<file path="config.mk">
export PLATFORM = asap7
export DESIGN_NAME = fifo_umbral
export DESIGN_NICKNAME = d
export VERILOG_FILES = /design/src/rtl/fifo_umbral.sv
export SDC_FILE = /design/constraint.sdc
export NUM_CORES = 1
export LEC_CHECK = 0
export BUFFER_PORTS_ARGS = -buffer_cell BUFx2_ASAP7_75t_R
export CAP_MARGIN = 10
export CORE_MARGIN = 1
export CORE_UTILIZATION = 60
export CORNER = TC
export DETAILED_ROUTE_END_ITERATION = 12
export PLACE_DENSITY = 0.84
export REMOVE_ABC_BUFFERS = 1
export SLEW_MARGIN = 10
export SYNTH_ARGS = -nofsm -noshare
export SYNTH_HDL_FRONTEND = slang
export SYNTH_SLANG_ARGS = --single-unit
export TNS_END_PERCENT = 50
</file>
<file path="constraint.sdc">
# times in ps, capacitances in fF
create_clock -name clk -period 309 [get_ports clk]
set_input_delay 15.45 -clock clk [delete_from_list [all_inputs] [get_ports clk]]
set_output_delay 15.45 -clock clk [all_outputs]
set_load 1 [all_outputs]
</file>
<file path="src/rtl/fifo_umbral.sv">
// fifo_umbral: synchronous FIFO with programmable almost-full / almost-empty
// thresholds, feeding the flow-control state machine.
//
// Ports:
//   clk, reset            rising-edge clock, synchronous active-high reset
//   umbral_alto           free-slot threshold: almost_full = count >= DEPTH - umbral_alto
//   umbral_bajo           occupancy threshold: almost_empty = count <= umbral_bajo
//   push, data_in         write request and data
//   pop                   read request
//   data_out, valid_out   registered read data, valid the cycle after a pop
//   fifo_empty/fifo_full  count == 0 / count == DEPTH
//   almost_full/almost_empty  threshold flags (combinational from count)
//   fifo_error            registered overflow/underflow flag
//   count                 words stored, 0..DEPTH
//
// Configuration macro FIFO_ERR_STICKY_EN: when defined, fifo_error holds at 1
// after the first error until reset; otherwise it pulses once per error event.

module fifo_umbral #(
    parameter int DATA_WIDTH = 6,
    parameter int ADDR_WIDTH = 2
) (
    input  logic                  clk,
    input  logic                  reset,
    input  logic [ADDR_WIDTH-1:0] umbral_alto,
    input  logic [ADDR_WIDTH-1:0] umbral_bajo,
    input  logic                  push,
    input  logic [DATA_WIDTH-1:0] data_in,
    input  logic                  pop,
    output logic [DATA_WIDTH-1:0] data_out,
    output logic                  valid_out,
    output logic                  fifo_empty,
    output logic                  fifo_full,
    output logic                  almost_full,
    output logic                  almost_empty,
    output logic                  fifo_error,
    output logic [ADDR_WIDTH:0]   count
);

    localparam int unsigned           DEPTH   = 2 ** ADDR_WIDTH;
    localparam logic [ADDR_WIDTH:0]   C_DEPTH = {1'b1, {ADDR_WIDTH{1'b0}}};

    logic [DATA_WIDTH-1:0] r_mem [0:DEPTH-1];
    logic [ADDR_WIDTH-1:0] r_wr_ptr;
    logic [ADDR_WIDTH-1:0] r_rd_ptr;
    logic [ADDR_WIDTH:0]   r_count;
    logic [DATA_WIDTH-1:0] r_data_out;
    logic                  r_valid;
    logic                  r_error;

    logic w_full;
    logic w_empty;
    logic w_wr;
    logic w_rd;
    logic w_err_evt;

    always_comb begin
        w_full    = (r_count == C_DEPTH);
        w_empty   = (r_count == '0);
        // A push while full is accepted only when a pop frees the slot in the same cycle.
        w_wr      = push && (!w_full || pop);
        w_rd      = pop && !w_empty;
        w_err_evt = (push && w_full && !pop) || (pop && w_empty);
    end

    // Storage has no reset; writes are suppressed while reset is asserted.
    always_ff @(posedge clk) begin
        if (!reset && w_wr) begin
            r_mem[r_wr_ptr] <= data_in;
        end
    end

    always_ff @(posedge clk) begin
        if (reset) begin
            r_wr_ptr   <= '0;
            r_rd_ptr   <= '0;
            r_count    <= '0;
            r_data_out <= '0;
            r_valid    <= 1'b0;
            r_error    <= 1'b0;
        end else begin
            if (w_wr) begin
                r_wr_ptr <= r_wr_ptr + ADDR_WIDTH'(1);
            end
            // When full with push+pop, wr_ptr == rd_ptr; the read sees the old word
            // because the memory write lands at the same edge.
            if (w_rd) begin
                r_data_out <= r_mem[r_rd_ptr];
                r_rd_ptr   <= r_rd_ptr + ADDR_WIDTH'(1);
                r_valid    <= 1'b1;
            end else begin
                r_valid    <= 1'b0;
            end
            if (w_wr && !w_rd) begin
                r_count <= r_count + (ADDR_WIDTH+1)'(1);
            end else if (w_rd && !w_wr) begin
                r_count <= r_count - (ADDR_WIDTH+1)'(1);
            end
`ifdef FIFO_ERR_STICKY_EN
            r_error <= r_error | w_err_evt;
`else
            r_error <= w_err_evt;
`endif
        end
    end

    always_comb begin
        data_out     = r_data_out;
        valid_out    = r_valid;
        fifo_error   = r_error;
        count        = r_count;
        fifo_empty   = w_empty;
        fifo_full    = w_full;
        // Thresholds are zero-extended so the subtraction cannot wrap.
        almost_full  = (r_count >= (C_DEPTH - {1'b0, umbral_alto}));
        almost_empty = (r_count <= {1'b0, umbral_bajo});
    end

endmodule

</file>
# Yosys cells after proc, flatten, opt, wreduce, memory -nomap -nowiden
# Memory sizes are Yosys's and may differ from the RTL's. A register that Yosys moved wholly into a read port is not among the register bits.
# Index checks and enable logic that the tools add are counted.
[word_totals] memories=1 mem_bits_rw=24 ff_bits=9 inputBits=14
[classes] add_sub_neg=5 magnitude_cmp=2 eq_ne=1 muxes=5 reduce_logical=18
[mem_list] memory="r_mem" depth=4 width=6 rd=1 rd_clocked_by_memory_dff=1 wr=1 line="43" text="logic [DATA_WIDTH-1:0] r_mem [0:DEPTH-1];"
[ops] operator="logical AND 1 bit" n=8
[ops] operator="logical NOT 1 bit" n=6
[ops] operator="2-to-1 mux 3 bit" n=2
[ops] operator="adder 2 x 1 -> 2 bit (second input constant)" n=2
[ops] operator="adder 3 x 1 -> 3 bit (second input constant)" n=1
[ops] operator="== test 3 bit (second input constant)" n=1
[ops] operator="greater-or-equal comparator 3 bit" n=1
[ops] operator="less-or-equal comparator 3 x 2 -> 1 bit" n=1
[ops] operator="logical NOT 3 bit" n=1
[ops] operator="2-to-1 mux 1 bit" n=3
[ops] operator="subtractor 3 x 1 -> 3 bit (second input constant)" n=1
[ops] operator="subtractor 3 x 2 -> 3 bit (first input constant)" n=1
[ops] operator="logical OR 1 bit" n=2
[ops] operator="nonzero test 2 bit" n=1

# Logic depth before layout (Yosys ltp)
[logic_depth] ltp_word=8 ltp_mapped=7 mapped_depth_nobuf=4

# Least setup slack after synthesis
# Ideal clock, no wire load.
[synth_timing] kind="reg2reg" from="register r_count[0], in the netlist count[0]" to="register r_data_out[1], in the netlist data_out[1], read port of r_mem" setup_ps=20.2 path_slack_ps=87.8 n_path_buf=3 path_stages_with_launch=8 t_arrival_ps=201.0 t_required_ps=288.8 cell_sequence="DFFHQNx1 > BUFx6f > AND3x1 > BUFx6f > OR2x6 > BUFx12f > OR3x1 > AND3x2"
[synth_via] elab_chain_cells=3
[synth_lines] item="from (decl)" line="46" text="logic [ADDR_WIDTH:0] r_count;"
[synth_lines] item="from (signal assigned)" line="95" text="r_count <= r_count + (ADDR_WIDTH+1)'(1);"
[synth_lines] item="from (signal assigned)" line="97" text="r_count <= r_count - (ADDR_WIDTH+1)'(1);"
[synth_lines] item="logical NOT 3 bit" line="59" text="w_empty = (r_count == '0);"
[synth_lines] item="net fifo_empty" line="32" text="output logic fifo_empty,"
[synth_lines] item="logical NOT 1 bit" line="62" text="w_rd = pop && !w_empty;"
[synth_lines] item="logical AND 1 bit" line="62"
[synth_lines] item="to (decl)" line="47" text="logic [DATA_WIDTH-1:0] r_data_out;"
# The timed path passes the listed nets, and every way through them passes these cells.
# A chain may end at the register's enable or synchronous reset.

# Worst setup path after layout
[layout_timing] from="register r_count[0], in the netlist count[0]" to="output port almost_full"
[layout_via] elab_chain_cells=1
[layout_lines] item="greater-or-equal comparator 3 bit" line="115" text="almost_full = (r_count >= (C_DEPTH - {1'b0, umbral_alto}));"
[layout_lines] item="to (decl)" line="34" text="output logic almost_full,"
# No other way between the ends.

==> flow_summary.ini <==
[yosys]
yosysWarnings = 1
seq_area_frac_synth_pct = 39.8
synth_area_sq_um = 28.6
synth-seq-cells = 39
synth_cell_types = 24
synth_cells = 236
syn_area_per_cell_sq_um = 0.121

[worst_setup_path]
cp_slowest_stage_delay_ps = 66
cp_max_fo = 8
path_class = reg -> out
worst_setup_path_end_kind = primary output
cp_slowest_cell = DFFHQNx1
cp.required_ps = 294
arrival_ps = 267
r2r_slack_ps = 51
cp-start-kind = register
r2r.worst_path.cells = 4
path_cells = BUFx3 > INVx1 > AND2x2 > MAJx2 > OR2x2 > BUFx2

[clock_tree]
cts-root-buf = BUFx2
cts_sinks = 39
postCtsSetupBuffers = 0
numCtsBuffers = 5
clk_path_buf_depth = 2
cts-hold-fix-buffers = 8
cts_tree = built
clk_latency_ps = 55
clk_pin_slew_worst_paths_ps = 38
htreeDepth = 2
cts_resized = 0

[detailed_routing]
drt-wirelength-per-cell_um = 1.42
vias_per_cell = 6.06
drt_iter0_drc = 29
wl_m3_um = 200
vias = 1945
m4_length_um = 48
drc = 0
dr.pass1.iters = 3
drtAntennaViolNets = 0
routed_wl_um = 455
wl_m2_um = 191

[sta]
hold_viol = 0
worst_slew_pin_slew_ps = 87.9
rsz0062_at_grt = no
slew_viol_final = 0
setup_ws_ps = 26.9
fmax_ghz = 3.55
fin_crit_ps = 282
setup_viol = 0
fin_setup_tns_ps = 0
period_share_pct = 91.3
slew_headroom_pct = 72.5
clock_skew_ps = 7.06

[pwr]
irDropWorstVdd_uv = 2830
cellPowerDensity_mw_per_mm2 = 13200
power.leakage_nw = 28.6

[global_route]
grt_max_degree = 27
grt-ovfl-total = 0
first_global_vias = 1853
track_usage_pct = 7.69
grt_pass1_wl_um = 778

[placed_design]
gp_congestion = 0.500
dp_hpwl_um = 350
portBuffers = 28
pre_cts_ws_ps = 56.8
placed_cell_area_sq_um = 30.9

[floorplan]
ios = 29
die_w_um = 8.90
die_y_um = 8.90
die-area_sq_um = 79.2
core.rowCount = 25
start_util_pct = 61.7
core_region_area_sq_um = 46.3

[layout]
n_antenna_cell = 0
final_util_pct = 70.1
fillCellCount = 268
drive_gt1_share_pct = 34.7
final_nets = 284
areaGrowthSynthToFinish_pct = 13.6
fin_area_sq_um = 32.5

[status]
status = completed

[min_path]
hold_depth = 4
hp-class = in -> reg

[run]
cap_violations = 0
==> report_power, final <==
part           leakage [nW]  total (W)  internal [W]  switching (W)
logic                  18.5   0.000100     0.0000531      0.0000469
clock network          1.32   0.000109     0.0000564      0.0000529
registers              8.81   0.000219      0.000201      0.0000186
==> worst max-delay path: cells and delay by family, from the launching register on <==
kind                       cells  cell delay [ps]
buffers and inverters          3               69
DFF                            1               66
and+or+nand+nor                2               49
adders and majority gates      1               26
==> cell families (layout without fill, tap and decap cells) <==
logic type | after synthesis | count (layout) | synth area share, %
DFF | 39 | 39 | 39.8
and+or+nand+nor | 90 | 90 | 28.7
AOI/OAI and AO/OA | 48 | 48 | 16.7
adders and majority gates | 2 | 2 | 0.918
buffers and inverters | 53 | 88 | 11.6
xor gates and xnor gates | 4 | 4 | 2.24
==> registers in the layout, summed over array words and instances (netlist names) <==
signal / cells
r_rd_ptr: 2
fifo_error: 1
data_out: 6
r_wr_ptr: 2
valid_out: 1
r_mem: 24
count: 3
==> synthesized netlist by cell type <==
cell / number / area [sq um]
OR5x1: 1 / 0.117
AND3x1: 34 / 2.97
AO21x1: 26 / 2.27
BUFx3: 4 / 0.350
OR3x1: 10 / 0.875
AND2x2: 8 / 0.700
DFFHQNx1: 39 / 11.4
OR4x1: 1 / 0.102
INVx2: 1 / 0.0583
BUFx12f: 1 / 0.262
AOI21x1: 1 / 0.117
INVx1: 39 / 1.71
AND3x2: 2 / 0.204
NAND2x2: 3 / 0.437
BUFx2: 3 / 0.219
NAND2x1: 23 / 2.01
OR2x2: 4 / 0.350
XNOR2x2: 4 / 0.642
NOR2x1: 3 / 0.262
MAJx2: 2 / 0.262
OR2x6: 1 / 0.175
OA211x2: 16 / 1.87
BUFx6f: 5 / 0.729
OA21x2: 5 / 0.510
==> worst paths after layout <==
check,to,start
worst max-delay path,almost_full,count[0]$_SDFFE_PP0P_
worst min-delay path,valid_out$_SDFF_PP0_,reset
worst max register to register,r_mem[0][0]$_DFFE_PP_,count[1]$_SDFFE_PP0P_
worst min register to register,r_mem[1][0]$_DFFE_PP_,r_mem[1][0]$_DFFE_PP_
==> routing by layer <==
layer / GRT usage (%) / vias up / part of all wire (%)
M1: - / 839 / -
M2: 18.4 / 983 / 42
M3: 13.9 / 103 / 44
M4: 2.85 / 20 / 11
M5: 2.38 / 0 / 3.3
M6: 0 / 0 / 0
M7: 0 / - / 0
==> layout by cell type (no fill, tap or decap), types with 3 or more instances in the layout <==
cell type,n
BUFx2,41
INVx1,39
DFFHQNx1,39
AND3x1,34
AO21x1,26
NAND2x1,23
OA211x2,16
OR3x1,10
AND2x2,8
OA21x2,5
OR2x2,4
XNOR2x2,4
BUFx3,4
NAND2x2,3
NOR2x1,3
==> per-stage QoR <==
stage               power [W]  std cells  hold slack (ps)
floorplan            0.000304        223             12.9
global placement     0.000323        305             36.9
detailed placement   0.000325        305             37.0
CTS                  0.000429        321             2.36
global route         0.000440        321             2.54
finish               0.000429        321             3.01
==> cell type report <==
type                       instances  area (sq um)  share of cell area (%)
multi-input combinational        144          13.9                    42.7
sequential                        39          11.4                    35.0
timing repair buffer              40          2.97                    9.16
inverter                          40          1.76                    5.43
tap                               50          1.46                    4.49
clock buffer                       7         0.919                    2.83
clock inverter                     1         0.102                   0.314
Note: power is estimated with default switching activity, not from simulation.
